<file path="src/rtl/path_delay_meter.sv">
// path_delay_meter: launch/capture timer for an external delay path; define PATH_DELAY_MINMAX_EN to build min/max tracking
module path_delay_meter #(
    parameter int CNT_W       = 16,
    parameter int TRIALS_W    = 8,
    parameter int SYNC_STAGES = 2,
    parameter int TIMEOUT     = 1000,
    parameter int GAP_CYCLES  = 8,
    parameter bit PATH_INVERT = 1'b0
) (
    input  logic                      clk,
    input  logic                      rst,
    input  logic                      start,
    input  logic [TRIALS_W-1:0]       trials,
    output logic                      busy,
    output logic                      done,
    output logic                      timeout_err,
    output logic [CNT_W+TRIALS_W-1:0] sum_cycles,
    output logic [CNT_W-1:0]          min_cycles,
    output logic [CNT_W-1:0]          max_cycles,
    output logic [TRIALS_W-1:0]       trials_done,
    output logic                      pathInput,
    input  logic                      pathResult
);
    localparam int SUM_W = CNT_W + TRIALS_W;
    localparam int GAP_W = $clog2(GAP_CYCLES + 1);
    typedef enum logic [2:0] {IDLE, GAP, WAIT, RECORD, DONE} state_t;
    state_t                 state_q, state_d;
    logic [GAP_W-1:0]       gap_q, gap_d;
    logic [CNT_W-1:0]       cnt_q, cnt_d;
    logic [TRIALS_W-1:0]    trials_q, trials_d, tdone_q, tdone_d;
    logic [SUM_W-1:0]       sum_q, sum_d;
    logic                   err_q, err_d, path_q, path_d, match;
    logic [SYNC_STAGES-1:0] sync_q, sync_d;
`ifdef PATH_DELAY_MINMAX_EN
    logic [CNT_W-1:0]       min_q, min_d, max_q, max_d;
    assign min_cycles = min_q;
    assign max_cycles = max_q;
`else
    assign min_cycles = '0;
    assign max_cycles = '0;
`endif
    assign match       = sync_q[SYNC_STAGES-1] == (path_q ^ PATH_INVERT);
    assign busy        = state_q inside {GAP, WAIT, RECORD};
    assign done        = state_q == DONE;
    assign timeout_err = err_q;
    assign sum_cycles  = sum_q;
    assign trials_done = tdone_q;
    assign pathInput   = path_q;
    always_comb begin
        state_d  = state_q;
        gap_d    = gap_q;
        cnt_d    = cnt_q;
        trials_d = trials_q;
        tdone_d  = tdone_q;
        sum_d    = sum_q;
        err_d    = err_q;
        path_d   = path_q;
        sync_d   = {sync_q[SYNC_STAGES-2:0], pathResult};
`ifdef PATH_DELAY_MINMAX_EN
        min_d    = min_q;
        max_d    = max_q;
`endif
        case (state_q)
            IDLE: if (start) begin
                trials_d = trials;
                tdone_d  = '0;
                sum_d    = '0;
                err_d    = 1'b0;
                gap_d    = '0;
`ifdef PATH_DELAY_MINMAX_EN
                min_d    = '1;
                max_d    = '0;
`endif
                state_d  = (trials != '0) ? GAP : DONE;
            end
            GAP: begin
                gap_d = gap_q + 1'b1;
                if (gap_q == GAP_W'(GAP_CYCLES - 1)) begin
                    path_d  = ~path_q;
                    cnt_d   = '0;
                    state_d = WAIT;
                end
            end
            WAIT: begin
                // a match in the timeout cycle still records the trial
                if (match) state_d = RECORD;
                else begin
                    cnt_d = cnt_q + 1'b1;
                    if (cnt_q == CNT_W'(TIMEOUT - 1)) begin
                        err_d   = 1'b1;
                        state_d = DONE;
                    end
                end
            end
            RECORD: begin
                sum_d   = sum_q + SUM_W'(cnt_q);
                tdone_d = tdone_q + 1'b1;
                gap_d   = '0;
`ifdef PATH_DELAY_MINMAX_EN
                min_d   = (cnt_q < min_q) ? cnt_q : min_q;
                max_d   = (cnt_q > max_q) ? cnt_q : max_q;
`endif
                state_d = (tdone_d == trials_q) ? DONE : GAP;
            end
            DONE:    state_d = IDLE;
            default: state_d = IDLE;
        endcase
    end
    always_ff @(posedge clk) begin
        if (rst) begin
            state_q  <= IDLE;
            gap_q    <= '0;
            cnt_q    <= '0;
            trials_q <= '0;
            tdone_q  <= '0;
            sum_q    <= '0;
            err_q    <= 1'b0;
            path_q   <= 1'b0;
            sync_q   <= '0;
`ifdef PATH_DELAY_MINMAX_EN
            min_q    <= '1;
            max_q    <= '0;
`endif
        end else begin
            state_q  <= state_d;
            gap_q    <= gap_d;
            cnt_q    <= cnt_d;
            trials_q <= trials_d;
            tdone_q  <= tdone_d;
            sum_q    <= sum_d;
            err_q    <= err_d;
            path_q   <= path_d;
            sync_q   <= sync_d;
`ifdef PATH_DELAY_MINMAX_EN
            min_q    <= min_d;
            max_q    <= max_d;
`endif
        end
    end
endmodule

</file>
<file path="config.mk">
export PLATFORM = ihp-sg13g2
export DESIGN_NAME = path_delay_meter
export DESIGN_NICKNAME = d
export VERILOG_FILES = /design/src/rtl/path_delay_meter.sv
export SDC_FILE = /design/constraint.sdc
export NUM_CORES = 1
export LEC_CHECK = 0
export BUFFER_PORTS_ARGS = -buffer_cell sg13g2_buf_2
export CORE_MARGIN = 24
export CORE_UTILIZATION = 50
export CTS_CLUSTER_SIZE = 6
export DETAILED_ROUTE_END_ITERATION = 12
export PLACE_DENSITY = 0.75
export SYNTH_ARGS = -nofsm -noshare
export SYNTH_HDL_FRONTEND = slang
export SYNTH_SLANG_ARGS = --single-unit
</file>
<file path="constraint.sdc">
create_clock -name clk -period 1.6 [get_ports clk]
set_input_delay 0.24 -clock clk [delete_from_list [all_inputs] [get_ports clk]]
set_output_delay 0.24 -clock clk [all_outputs]
set_load 0.05 [all_outputs]
</file>
# Word level (Yosys, flattened, before mapping)
# Index checks and enable logic that the tools add are counted.
[word_totals]
word_cells = 61
out_inout_bits = 68
register_bits = 67
inputBits = 12
[op_classes]
reduce_logical = 14
n_eq_ne = 13
bitwise_logic = 1
n_mux = 20
add_sub_neg = 4
[ops]
columns = ["op", "n"]
rows = [
  ["24-bit one-hot mux with 2 select lines", 1],
  ["16-bit 2-to-1 mux", 2],
  ["16-bit one-hot mux with 2 select lines", 1],
  ["24-bit by 16-bit adder with 24-bit output", 1],
  ["24-bit 2-to-1 mux", 1],
  ["3-bit 2-to-1 mux", 6],
  ["16-bit by 1-bit adder with 16-bit output, second input constant", 1],
  ["16-bit by 10-bit == test with 1-bit output, second input constant", 1],
  ["8-bit one-hot mux with 2 select lines", 1],
  ["3-bit one-hot mux with 4 select lines", 1],
  ["4-bit one-hot mux with 3 select lines", 1],
  ["8-bit by 1-bit adder with 8-bit output, second input constant", 1],
  ["8-bit == test", 1],
  ["8-bit 2-to-1 mux", 1],
  ["2-bit AND reduction", 4],
  ["8-bit nonzero test", 1],
  ["3-bit by 2-bit == test with 1-bit output, second input constant", 2],
  ["3-bit AND reduction", 2],
  ["2-bit nonzero test", 3],
  ["3-bit nonzero test", 2],
  ["4-bit by 1-bit adder with 4-bit output, second input constant", 1],
  ["4-bit by 3-bit == test with 1-bit output, second input constant", 1],
  ["4-bit 2-to-1 mux", 1],
  ["2-bit by 1-bit inequality test with 1-bit output, second input constant", 2],
  ["other kinds (10)", 13],
]

# Longest topological paths before layout
# Gate-level depths: netlist of run 1.
[depth]
word_depth = 4
mapped_depth = 11
depth_no_buf = 9

# Worst setup path after synthesis of run 1
# Ideal clock, no wire load.
[synth_timing]
kind = "register to register"
start = "register sum_q[8], in the netlist sum_cycles[8]"
end = "register sum_q[17], in the netlist sum_cycles[17]"
n_path_buf = 2
arrival_time_ps = 1665
required_time_ps = 1474
path_stages_with_launch = 12
setup_slack_ps = -191
setup_ps = 126
path_cell_list = "dfrbpq_1 buf_1 nor2_1 nor4_1 and4_1 and2_1 a221oi_1 buf_4 o21ai_1 a21oi_2 or3_1 a21oi_1"
[synth_between]
elab_chain_cells = 2
[synth_rtl]
columns = ["item", "line_no", "rtl"]
rows = [
  ["from (decl)", "31", "logic [SUM_W-1:0] sum_q, sum_d;"],
  ["from (signal assigned)", "130", "sum_q <= sum_d;"],
  ["24-bit by 16-bit adder with 24-bit output", "96", "sum_d = sum_q + SUM_W'(cnt_q);"],
  ["24-bit one-hot mux with 2 select lines", "63", "case (state_q)"],
]
# No other way between the ends.
# A chain may end at the register's enable or synchronous reset.

# Worst setup path after layout of run 1
[layout_timing]
start = "register sum_q[1], in the netlist sum_cycles[1]"
end = "register sum_q[15], in the netlist sum_cycles[15]"
# Same word-level chain as after synthesis.

==> metrics.md, run 1 <==
| Metric | Value |
|---|---|
| Unrepaired setup endpoints after global routing | `yes` |
| Period utilisation layout | `107.8%` |
| Total number of vias | `4,437` |
| Routability congestion estimate | `0.5268` |
| Die Y | `175.1 um` |
| Failing checks | `fanout limit, setup timing` |
| Ant diodes | `0` |
| Initial antenna violation count | `0` |
| Largest cells by area after synthesis | `dfrbpq_1 41%, nor2_1 6.8%, a21oi_1 5.7%` |
| Cell leakage power | `0.3739 uW` |
| DP Wirelength | `13,580 um` |
| # placed instances | `735` |
| Startpoint Class | `flop` |
| Clock root buffer | `buf_4` |
| DR WL/cell | `21.97 um` |
| WP data arrival | `1.94 ns` |
| Most frequent cells in the layout | `90 x buf_1, 73 x nor2_1, 67 x tiehi, 59 x buf_2, 58 x dfrbpq_1` |
| Post-synthesis compound-gate area fraction | `15.09%` |
| CTS Sinks | `67` |
| Worst path most repeated cell | `o21ai_1` |
| Clock transition at path regs | `0.03 ns` |
| Final Hold Fails | `0` |
| Mapped cell area | `8080 um^2` |
| WS Path Type | `reg -> reg` |
| Die Area | `30,670 um^2` |
| Maximum clock frequency | `579.5 MHz` |
| Sequential share of the synthesized area | `40.63%` |
| R2R setup slack | `-0.13 ns` |
| Initial core utilization | `52.71%` |
| Metal4 routed WL | `877 um` |
| Core footprint | `15,330 um^2` |
| Worst setup EP type | `flop` |
| Chip width | `175.1 um` |
| VDD IR max | `11.89 mV` |
| Total Wirelength | `17,510 um` |
| Critical Path Slowest Stage Cell | `dfrbpq_2` |
| Synth Register Bits | `67` |
| Final setup vio count | `17` |
| Pins over their fanout limit | `1` |
| Final Core Density | `65.76%` |
| Post-synth cell types | `33` |
| Global-route wire length before repair | `27,250 um` |
| Worst Slack Setup Final | `-0.1256 ns` |
| Ratio of total power to cell area | `406.1 nW/um^2` |
| Std-Cell Rows | `32` |
| H-tree Lvls | `4` |
| Vias per std cell | `5.567` |
| Status | `finished with violations` |
| Worst R2R Path Depth | `13` |
| IO Port Bufs | `47` |
| Placement Setup Slack | `-0.08218 ns` |
| Slew @ Worst Pin | `0.3012 ns` |
| Pins over their slew limit | `0` |
| Initial DRT Pass Iterations | `4` |
| Clock Latency Late Sink | `0.33 ns` |
| Area grow syn2layout | `24.75%` |
| RR Startpoint | `sum_cycles[1]$_SDFFE_PP0P_` |
| Required @ worst endpoint | `1.82 ns` |
| 1st-iter DRT viols | `302` |
| WHS Endpoint | `sync_q[0]$_SDFF_PP0_` |
| Routed Antenna Nets | `0` |
| Final min period | `1.726 ns` |
| Total Metal3 wirelength after detailed routing | `7125 um` |
| Min-delay src | `pathResult` |
| CP max stage delay | `0.20 ns` |
| YS warnings | `1` |
| Syn avg cell area | `13.83 um^2` |
| Total CTS buffers | `17` |
| Reg2reg end | `sum_cycles[15]$_SDFFE_PP0P_` |
| TritonCTS clock tree | `done` |
| Hold Path Class | `in -> reg` |
| TAP cells | `0` |
| Most common flop cell mapped by yosys | `dfrbpq_1` |
| Worst Hold Depth | `2` |
| # hold bufs at CTS | `0` |
| Metal2 WL | `9467 um` |
| Grt ovf | `0` |
| Cell taking the most area after synthesis | `dfrbpq_1` |
| Post-synth top area share | `40.63%` |
| Critical path peak fanout | `5` |
| Simple-gate portion of the synthesized area | `27.85%` |
| Total of max-cap violations | `0` |
| DRC | `0` |
| Num ports | `80` |
| Mux share of post-synthesis cell area | `0.4716%` |
| Clock tree buffer depth | `2` |
| Largest family of logic cells by synthesized area | `simple AND/OR/NAND/NOR gates` |
| Post-synthesis xor/xnor area fraction | `7.007%` |
| Highest metal layer with signal wires | `Metal5` |
| Nets@finish | `796` |
| Vias in the first global route | `4,335` |
| Total track usage | `7.622%` |
| Cell breakdown of the critical path | `a22oi_1, o21ai_1, buf_2, buf_1, a21oi_2, o21ai_1, a221oi_1, buf_2, o21ai_1, buf_1, a21oi_1, or4_1, nand3_1` |
| Fin cells | `797` |
| Slew Limit Headroom | `87.99%` |
| Share of cells above drive strength 1 | `13.93%` |
| Largest net degree at the start of global routing | `17` |
| Worst clock skew | `0.004513 ns` |
| Syn Inst Count | `584` |
| Commonest non-fill, non-tap cell in the layout | `buf_1` |
==> state kept, by name, indices dropped and copies added, names as in the netlist <==
name / flops
gap_q: 4
cnt_q: 16
pathInput: 1
timeout_err: 1
sum_cycles: 24
sync_q: 2
trials_q: 8
trials_done: 8
state_q: 3
==> cell type report <==
cell class | count | area (um^2)
clock buffer | 19 | 406.4
sequential | 67 | 3299
tie | 99 | 718.5
inverter | 26 | 141.5
fill | 792 | 5249
timing repair buffer | 152 | 1265
clock inverter | 13 | 70.76
multi-input combinational | 421 | 4179
==> cells by family after synthesis <==
logic type | Yosys count
AND/OR/NAND/NOR | 257
AO/OA/AOI/OAI | 123
buffers and inverters | 94
flip-flops | 67
XOR/XNOR | 39
multiplexers | 2
other | 2
==> layer usage <==
layer,vias to the layer above,GRT usage (%)
Metal1,2320,-
Metal4,4,0.4042
Metal5,-,0
Metal3,138,11.25
Metal2,1975,19.82
==> report_power, final <==
part	switching, uW	internal, uW
logic	325	124
registers	29.9	2320
clock network	501	791
total	856	3240
==> per-stage QoR <==
step	cell area (um^2)	TNS, ns	total power (uW)	hold WS, ns
2_1_floorplan	8807	-0.3421	2699	0.2464
3_3_place_gp	9264	0	2799	0.2546
3_5_place_dp	9264	-0.5476	2809	0.2613
4_1_cts	9952	0	4107	0.04094
5_1_grt	10080	-3.555	4243	0.01814
6_report	10080	-1.167	4093	0.05724
==> worst max-delay path by stage <==
stage                                     startpoint                     endpoint  slack [ns]
after floorplan           sum_cycles[0]$_SDFFE_PP0P_  sum_cycles[17]$_SDFFE_PP0P_       -0.07
after global placement         cnt_q[1]$_SDFFE_PP0P_       cnt_q[15]$_SDFFE_PP0P_      0.0006
final                     sum_cycles[1]$_SDFFE_PP0P_  sum_cycles[15]$_SDFFE_PP0P_       -0.13
after CTS                 sum_cycles[1]$_SDFFE_PP0P_   sum_cycles[9]$_SDFFE_PP0P_       0.006
after global routing      sum_cycles[1]$_SDFFE_PP0P_  sum_cycles[19]$_SDFFE_PP0P_       -0.25
after detailed placement       cnt_q[1]$_SDFFE_PP0P_  sum_cycles[21]$_SDFFE_PP0P_       -0.08
==> cells in the mapped netlist (all sizes together) (5+ instances only) <==
cell     n
nor2    76
buf     68
dfrbpq  67
nand2   55
a21oi   53
o21ai   41
xnor2   28
inv     26
nor3    21
nand3   20
a22oi   14
and2    13
or2     13
xor2    11
nor4     9
or3      9
a21o     8
and3     8
nand3b   8
a221oi   7
nor2b    7
nand4    6
nand2b   5
or4      5
==> worst max-delay path: cells and delay by family (launching register included) <==
family	cells	cell delay (ns)
AOI/OAI and AO/OA	7	0.74
and+or+nand+nor	2	0.24
buffers and inverters	4	0.43
DFF	1	0.20
==> what timing repair did <==
action                                  in CTS  in global routing
setup buffers                               25                 11
gates resized for setup                      5                 24
pin swaps                                   12                 24
endpoints found under the setup margin      14                 26
Power figures use the tool's default switching activity.
==> run 2, diff against run 1 <==
Settings changed: ABC_AREA set to 1, CORE_UTILIZATION 50 to 40, PLACE_DENSITY 0.75 to unset, RECOVER_POWER set to 50.
==> metrics.md, run 2 <==
| Metric | Value |
|---|---|
| Worst setup EP type | `flop (unchanged)` |
| WS Path Type | `reg -> reg (unchanged)` |
| Die Y | `182.6 um (was 175.1 um)` |
| YS warnings | `1 (unchanged)` |
| CTS Sinks | `67 (unchanged)` |
| Placement Setup Slack | `-0.1650 ns (was -0.08218 ns)` |
| # placed instances | `717 (was 735)` |
| Total CTS buffers | `17 (unchanged)` |
| Slew @ Worst Pin | `0.3162 ns (was 0.3012 ns)` |
| DP Wirelength | `11,960 um (was 13,580 um)` |
| Status | `finished with violations (unchanged)` |
| Slew Limit Headroom | `87.39% (was 87.99%)` |
| Largest cells by area after synthesis | `dfrbpq_1 45%, a21oi_1 7.5%, nor2_1 7.4% (was dfrbpq_1 41%, nor2_1 6.8%, a21oi_1 5.7%)` |
| Critical path peak fanout | `3 (was 5)` |
| Final setup vio count | `10 (was 17)` |
| Synth Register Bits | `67 (unchanged)` |
| Metal3 Track Usage GR | `9.411% (was 11.25%)` |
| Maximum clock frequency | `565.2 MHz (was 579.5 MHz)` |
| Fin Hold WS | `0.05595 ns (was 0.05724 ns)` |
| Metal2 usage | `15.85% (was 19.82%)` |
| Grt ovf | `0 (unchanged)` |
| Startpoint Class | `flop (unchanged)` |
| Chip width | `182.6 um (was 175.1 um)` |
| 1st-iter DRT viols | `109 (was 302)` |
| Cell leakage power | `0.5276 uW (was 0.3739 uW)` |
| Clock Latency Late Sink | `0.33 ns (about the same)` |
| Total Metal3 wirelength after detailed routing | `6160 um (was 7125 um)` |
| Std-Cell Rows | `34 (was 32)` |
| Area grow syn2layout | `28.58% (was 24.75%)` |
| Multi-input logic area | `3342 um^2 (was 4179 um^2)` |
| Most common cell in the netlist | `nor2_1 (unchanged)` |
| Period utilisation layout | `110.6% (was 107.8%)` |
| Metal4 routed WL | `435 um (was 877 um)` |
| Routed Antenna Nets | `0 (unchanged)` |
| Largest register FFs | `24 (unchanged)` |
| Final Cell Area | `9313 um^2 (was 10,080 um^2)` |
| Worst clock skew | `0.005356 ns (was 0.004513 ns)` |
| Initial antenna violation count | `0 (unchanged)` |
| Syn avg cell area | `13.29 um^2 (was 13.83 um^2)` |
| Routability congestion estimate | `0.5057 (was 0.5268)` |
| Commonest non-fill, non-tap cell in the layout | `buf_1 (unchanged)` |
| Post-synth top area share | `45.32% (was 40.63%)` |
| Fill cells | `1,031 (was 792)` |
| WP data arrival | `1.98 ns (was 1.94 ns)` |
| Hold Path Class | `in -> reg (unchanged)` |
| Mapped cell area | `7243 um^2 (was 8080 um^2)` |
| Register area | `3302 um^2 (was 3299 um^2)` |
| H-tree Lvls | `4 (unchanged)` |
| Core footprint | `17,270 um^2 (was 15,330 um^2)` |
| DRC | `0 (unchanged)` |
| Initial core utilization | `41.93% (was 52.71%)` |
| Sequential share of the synthesized area | `45.32% (was 40.63%)` |
| Most common flop cell mapped by yosys | `dfrbpq_1 (unchanged)` |
| Final Hold Fails | `0 (unchanged)` |
| Required @ worst endpoint | `1.81 ns (was 1.82 ns)` |
| Pins over their fanout limit | `1 (unchanged)` |
| DR WL/cell | `19.58 um (was 21.97 um)` |
| Setup TNS Final | `-0.8943 ns (was -1.167 ns)` |
| Clock transition at path regs | `0.03 ns (about the same)` |
| Top cells by count, synth | `74 x nor2_1, 70 x nand2_1, 68 x inv_1 (was 76 x nor2_1, 67 x dfrbpq_1, 60 x buf_1)` |
| Fin cells | `766 (was 797)` |
| Total Wirelength | `15,000 um (was 17,510 um)` |
| Num ports | `80 (unchanged)` |
| Gr busiest metal | `Metal2 (unchanged)` |
| Metal4 usage | `0.02673% (was 0.4042%)` |
| Pins over their slew limit | `0 (unchanged)` |
| TAP cells | `0 (unchanged)` |
| Die Area | `33,330 um^2 (was 30,670 um^2)` |
| Total track usage | `6.143% (was 7.622%)` |
| Worst Slack Setup Final | `-0.1692 ns (was -0.1256 ns)` |
| Vias per std cell | `4.911 (was 5.567)` |
| Post-synth cell types | `30 (was 33)` |
| Initial DRT Pass Iterations | `4 (unchanged)` |
| Global-route wire length before repair | `23,570 um (was 27,250 um)` |
| Clock tree buffer depth | `2 (unchanged)` |
| Unrepaired setup endpoints after global routing | `yes (unchanged)` |
| VDD IR max | `20.88 mV (was 11.89 mV)` |
| Metal2 WL | `8406 um (was 9467 um)` |
| Ratio of total power to cell area | `527.0 nW/um^2 (was 406.1 nW/um^2)` |
| Ant diodes | `0 (unchanged)` |
| Total of max-cap violations | `0 (unchanged)` |
| TritonCTS clock tree | `done (unchanged)` |
| Share of cells above drive strength 1 | `16.45% (was 13.93%)` |
| Syn Inst Count | `545 (was 584)` |
| Total number of vias | `3,762 (was 4,437)` |
| Nets@finish | `767 (was 796)` |
| Clock root buffer | `buf_4 (unchanged)` |
| IO Port Bufs | `47 (unchanged)` |
| Vias in the first global route | `3,763 (was 4,335)` |
| Largest net degree at the start of global routing | `17 (unchanged)` |
| Final min period | `1.769 ns (was 1.726 ns)` |
| Cell taking the most area after synthesis | `dfrbpq_1 (unchanged)` |
| Placed Area | `8626 um^2 (was 9264 um^2)` |
| Most frequent cells in the layout | `94 x buf_1, 78 x inv_1, 67 x tiehi, 64 x nor2_1, 62 x nand2_1 (was 90 x buf_1, 73 x nor2_1, 67 x tiehi, 59 x buf_2, 58 x dfrbpq_1)` |
| Failing checks | `fanout limit, setup timing (unchanged)` |
run 2: cell types whose count changed after synthesis, moves of 10 or more:
| cell | previous run | this run |
|---|---|---|
| inv_1 | 26 | 68 |
| xnor2_1 | 28 | 13 |
| buf_1 | 60 | 44 |
| a22oi_1 | 14 | 4 |
| nand2_1 | 55 | 70 |
| o21ai_1 | 41 | 31 |
| nand2_2 | 0 | 16 |
| or2_1 | 13 | 1 |
run 2: cell families (layout without fill, tap and decap cells):
logic type / after synthesis / in the layout / share of synthesized area, %
AND/OR/NAND/NOR: 242 / 242 / 27.86
buffers and inverters: 115 / 239 / 9.870
AO/OA/AOI/OAI: 98 / 98 / 12.55
flip-flops: 67 / 67 / 45.32
XOR/XNOR: 21 / 21 / 4.209
other: 2 / 99 / 0.2004
run 2: timing repair:
item                       in CTS  in global routing
hold buffers                    0                  0
setup buffers                  11                 10
setup endpoints to repair      14                 47
gates cloned                    0                  0
pin swaps                       7                  9
gates resized for setup         8                 23
run 2: area by class of cell:
type	count	area share [%]
tie	99	7.715
clock buffer	17	4.208
timing repair buffer	140	11.86
multi-input combinational	361	35.89
sequential	67	35.46
clock inverter	13	0.7598
inverter	69	4.111
run 2: power by group:
| part | total, uW | switching (uW) | internal, uW |
|---|---|---|---|
| clock | 1280 | 506 | 777 |
| sequential | 2590 | 75.1 | 2520 |
| combinational | 1030 | 699 | 335 |
run 2: worst paths after layout:
kind / cells after the start / start / to / slack (ns)
worst max register to register: 23 / cnt_q[1]$_SDFFE_PP0P_ / sum_cycles[23]$_SDFFE_PP0P_ / -0.17
worst max-delay path: 23 / cnt_q[1]$_SDFFE_PP0P_ / sum_cycles[23]$_SDFFE_PP0P_ / -0.17
worst min register to register: 1 / sync_q[0]$_SDFF_PP0_ / sync_q[1]$_SDFF_PP0_ / 0.26
worst min-delay path: 2 / pathResult / sync_q[0]$_SDFF_PP0_ / 0.06
run 2: stage by stage:
stage                     total power, uW  util, %
after floorplan                      3288        -
after global placement               3558    49.94
after detailed placement             3572    49.94
after CTS                            4873    53.24
after global routing                 5154    53.92
final                                4908    53.92
run 2: routing by layer:
layer	share of wire (%)	vias up
Metal5	0	-
Metal4	2.9	0
Metal3	41	68
Metal2	56	1592
Metal1	-	2102
run 2: critical path, stage by stage (launching register included):
cell and delay [ns]:
dfrbpq_2 0.20, nor2_2 0.04, o21ai_1 0.13, nand2_2 0.07
nand2_2 0.04, nand2_2 0.05, nand2_2 0.04, nand2_2 0.05
nand3_1 0.05, nand3_1 0.11, nand2_2 0.06, nand2_2 0.05
nand2_2 0.04, nand2_2 0.04, nand2_2 0.04, nand2_2 0.05
nand2_2 0.04, nand2_2 0.05, nand2_2 0.05, nand3_1 0.12
nor3_2 0.15, nand2_2 0.08, nand2b_2 0.03, nor2b_2 0.09
==> run 3, diff against run 2 <==
==> constraint.sdc (replaced) <==
create_clock -name clk -period 1.6 [get_ports clk]
set_input_delay 0 -clock clk [delete_from_list [all_inputs] [get_ports clk]]
set_output_delay 0 -clock clk [all_outputs]
set_load 0.05 [all_outputs]
==> metrics.md, run 3 (synthesized netlist as in run 2, its figures left out) <==
| Metric | Value |
|---|---|
| WHS Endpoint | `trials_q[7]$_SDFFE_PP0P_ (was sync_q[0]$_SDFF_PP0_)` |
| Global-route wire length before repair | `24,050 um (was 23,570 um)` |
| Fin cells | `778 (was 766)` |
| Initial DRT Pass Iterations | `4 (unchanged)` |
| Fill cells | `1,011 (was 1,031)` |
| Pins over their slew limit | `0 (unchanged)` |
| Cell leakage power | `0.5217 uW (was 0.5276 uW)` |
| Clock root buffer | `buf_4 (unchanged)` |
| Total number of vias | `3,795 (was 3,762)` |
| Startpoint Class | `flop (unchanged)` |
| DRC | `0 (unchanged)` |
| Cell breakdown of the critical path | `nor2_2, o21ai_1, nand2_2, nand2_2, nand2_2, nand2_2, nand2_2, nand3_1, nand3_1, nand2_2, nand2_2, nand2_2, nand2_2, nand2_2, nand2_2, nand2_2, nand2_2, nand2_2, nand3_1, nor3_2, nand2_2, nand2b_2, nor2b_2 (unchanged)` |
| Initial core utilization | `41.93% (unchanged)` |
| Area grow syn2layout | `31.29% (was 28.58%)` |
| Total of max-cap violations | `0 (unchanged)` |
| Final min period | `1.771 ns (was 1.769 ns)` |
| Largest net degree at the start of global routing | `17 (unchanged)` |
| Total CTS buffers | `17 (unchanged)` |
| Unrepaired setup endpoints after global routing | `yes (unchanged)` |
| Ratio of total power to cell area | `518.3 nW/um^2 (was 527.0 nW/um^2)` |
| Worst setup EP type | `flop (unchanged)` |
| Required @ worst endpoint | `1.81 ns (about the same)` |
| Slew Limit Headroom | `87.42% (was 87.39%)` |
| Min-delay src | `trials[7] (was pathResult)` |
| Worst Hold Depth | `4 (was 2)` |
| CTS Sinks | `67 (unchanged)` |
| Total track usage | `6.258% (was 6.143%)` |
| Clock transition at path regs | `0.03 ns (about the same)` |
| Worst clock skew | `0.005357 ns (was 0.005356 ns)` |
| RR Startpoint | `cnt_q[1]$_SDFFE_PP0P_ (unchanged)` |
| Core footprint | `17,270 um^2 (unchanged)` |
| Std-Cell Rows | `34 (unchanged)` |
| Final Hold Fails | `0 (unchanged)` |
| Slew @ Worst Pin | `0.3155 ns (was 0.3162 ns)` |
| Setup TNS Final | `-0.9165 ns (was -0.8943 ns)` |
| Nets@finish | `779 (was 767)` |
| DR WL/cell | `19.65 um (was 19.58 um)` |
| Register area | `3302 um^2 (unchanged)` |
| Routed Antenna Nets | `0 (unchanged)` |
| Critical path peak fanout | `3 (unchanged)` |
| H-tree Lvls | `4 (unchanged)` |
| TritonCTS clock tree | `done (unchanged)` |
| Largest register FFs | `24 (unchanged)` |
| Clock tree buffer depth | `2 (unchanged)` |
| Final setup vio count | `10 (unchanged)` |
| Maximum clock frequency | `564.5 MHz (was 565.2 MHz)` |
| Pins over their fanout limit | `1 (unchanged)` |
| Critical Path Slowest Stage Cell | `dfrbpq_2 (unchanged)` |
| Grt ovf | `0 (unchanged)` |
| Commonest non-fill, non-tap cell in the layout | `buf_1 (unchanged)` |
| Initial antenna violation count | `0 (unchanged)` |
| Vias in the first global route | `3,801 (was 3,763)` |
| Num ports | `80 (unchanged)` |
| Die Area | `33,330 um^2 (unchanged)` |
| Share of cells above drive strength 1 | `16.20% (was 16.45%)` |
| Multi-input logic area | `3342 um^2 (unchanged)` |
| Routability congestion estimate | `0.5057 (unchanged)` |
| Period utilisation layout | `110.7% (was 110.6%)` |
| VDD IR max | `20.88 mV (about the same)` |
| Reg2reg end | `sum_cycles[23]$_SDFFE_PP0P_ (unchanged)` |
| Clock Latency Late Sink | `0.33 ns (about the same)` |
| Status | `finished with violations (unchanged)` |
| IO Port Bufs | `47 (unchanged)` |
| WS Path Type | `reg -> reg (unchanged)` |
| CP max stage delay | `0.20 ns (about the same)` |
| Total Wirelength | `15,280 um (was 15,000 um)` |
| Failing checks | `fanout limit, setup timing (unchanged)` |
| Die Y | `182.6 um (unchanged)` |
| 1st-iter DRT viols | `126 (was 109)` |
| DP Wirelength | `11,960 um (unchanged)` |
| TAP cells | `0 (unchanged)` |
| Chip width | `182.6 um (unchanged)` |
| Worst path most repeated cell | `nand2_2 (unchanged)` |
| Vias per std cell | `4.878 (was 4.911)` |
| R2R setup slack | `-0.17 ns (about the same)` |
| Worst R2R Path Depth | `23 (unchanged)` |
| Worst Slack Setup Final | `-0.1714 ns (was -0.1692 ns)` |
| WP data arrival | `1.98 ns (about the same)` |
| # placed instances | `717 (unchanged)` |
| Most frequent cells in the layout | `94 x buf_1, 78 x inv_1, 67 x tiehi, 64 x nor2_1, 62 x nand2_1 (unchanged)` |
| Ant diodes | `0 (unchanged)` |
| Placement Setup Slack | `-0.1650 ns (unchanged)` |
| Hold Path Class | `in -> reg (unchanged)` |
==> run 3: final cells by class <==
class / instances / area share [%]
clock buffers: 17 / 4.121
clock inverters: 13 / 0.7441
inverters: 69 / 4.026
multi-input cells: 361 / 35.15
flip-flops and latches: 67 / 34.73
tie cells: 99 / 7.556
repair buffers: 152 / 13.68
==> run 3: repair_timing <==
action	CTS	global route
gates cloned	0	0
setup buffers	11	10
hold buffers	12	0
endpoints found under the setup margin	14	47
resized for setup	8	23
hold endpoints to repair	18	0
pin swaps	7	9
==> run 3: critical path, delay by kind of cell, from the launching register on <==
kind	cells	cell delay [ns]
simple gates	22	1.34
flops	1	0.20
compound gates	1	0.13
==> run 3: how the worst max path moves through the flow <==
| stage | startpoint | endpoint | slack, ns | cells past startpoint |
|---|---|---|---|---|
| 6_report | cnt_q[1]$_SDFFE_PP0P_ | sum_cycles[23]$_SDFFE_PP0P_ | -0.17 | 23 |
| 5_1_grt | cnt_q[1]$_SDFFE_PP0P_ | sum_cycles[23]$_SDFFE_PP0P_ | -0.33 | 23 |
| 4_1_cts | cnt_q[0]$_SDFFE_PP0P_ | sum_cycles[23]$_SDFFE_PP0P_ | -0.16 | 23 |
| 3_5_place_dp | cnt_q[1]$_SDFFE_PP0P_ | sum_cycles[23]$_SDFFE_PP0P_ | -0.17 | 23 |
| 3_3_place_gp | cnt_q[0]$_SDFFE_PP0P_ | sum_cycles[23]$_SDFFE_PP0P_ | -0.12 | 23 |
| 2_1_floorplan | sum_cycles[0]$_SDFFE_PP0P_ | sum_cycles[23]$_SDFFE_PP0P_ | -0.25 | 23 |
==> run 3: routing by layer <==
| metal | up-vias | routed length, um | part of all wire (%) | GRT usage (%) |
|---|---|---|---|---|
| Metal2 | 1614 | 8867 | 58 | 16.37 |
| Metal4 | 0 | 305 | 2.0 | 0.02673 |
| Metal5 | - | 0 | 0 | 0 |
| Metal1 | 2126 | - | - | - |
| Metal3 | 55 | 6111 | 40 | 9.411 |
==> run 3: through the flow <==
| stage | utilization (%) | power [uW] | hold slack, ns | area [um^2] |
|---|---|---|---|---|
| 6_report | 55.05 | 4928 | 0.2268 | 9509 |
| 5_1_grt | 55.05 | 5174 | 0.2182 | 9509 |
| 4_1_cts | 54.37 | 4891 | 0.1959 | 9391 |
| 3_5_place_dp | 49.94 | 3572 | 0.1574 | 8626 |
| 3_3_place_gp | 49.94 | 3558 | 0.1550 | 8626 |
| 2_1_floorplan | - | 3288 | 0.09013 | 7987 |
==> run 3: report_power, final <==
part	total [uW]	internal, uW	switching [uW]
logic	1050	351	703
clock network	1280	777	505
registers	2590	2520	75.4
total	4930	3640	1280
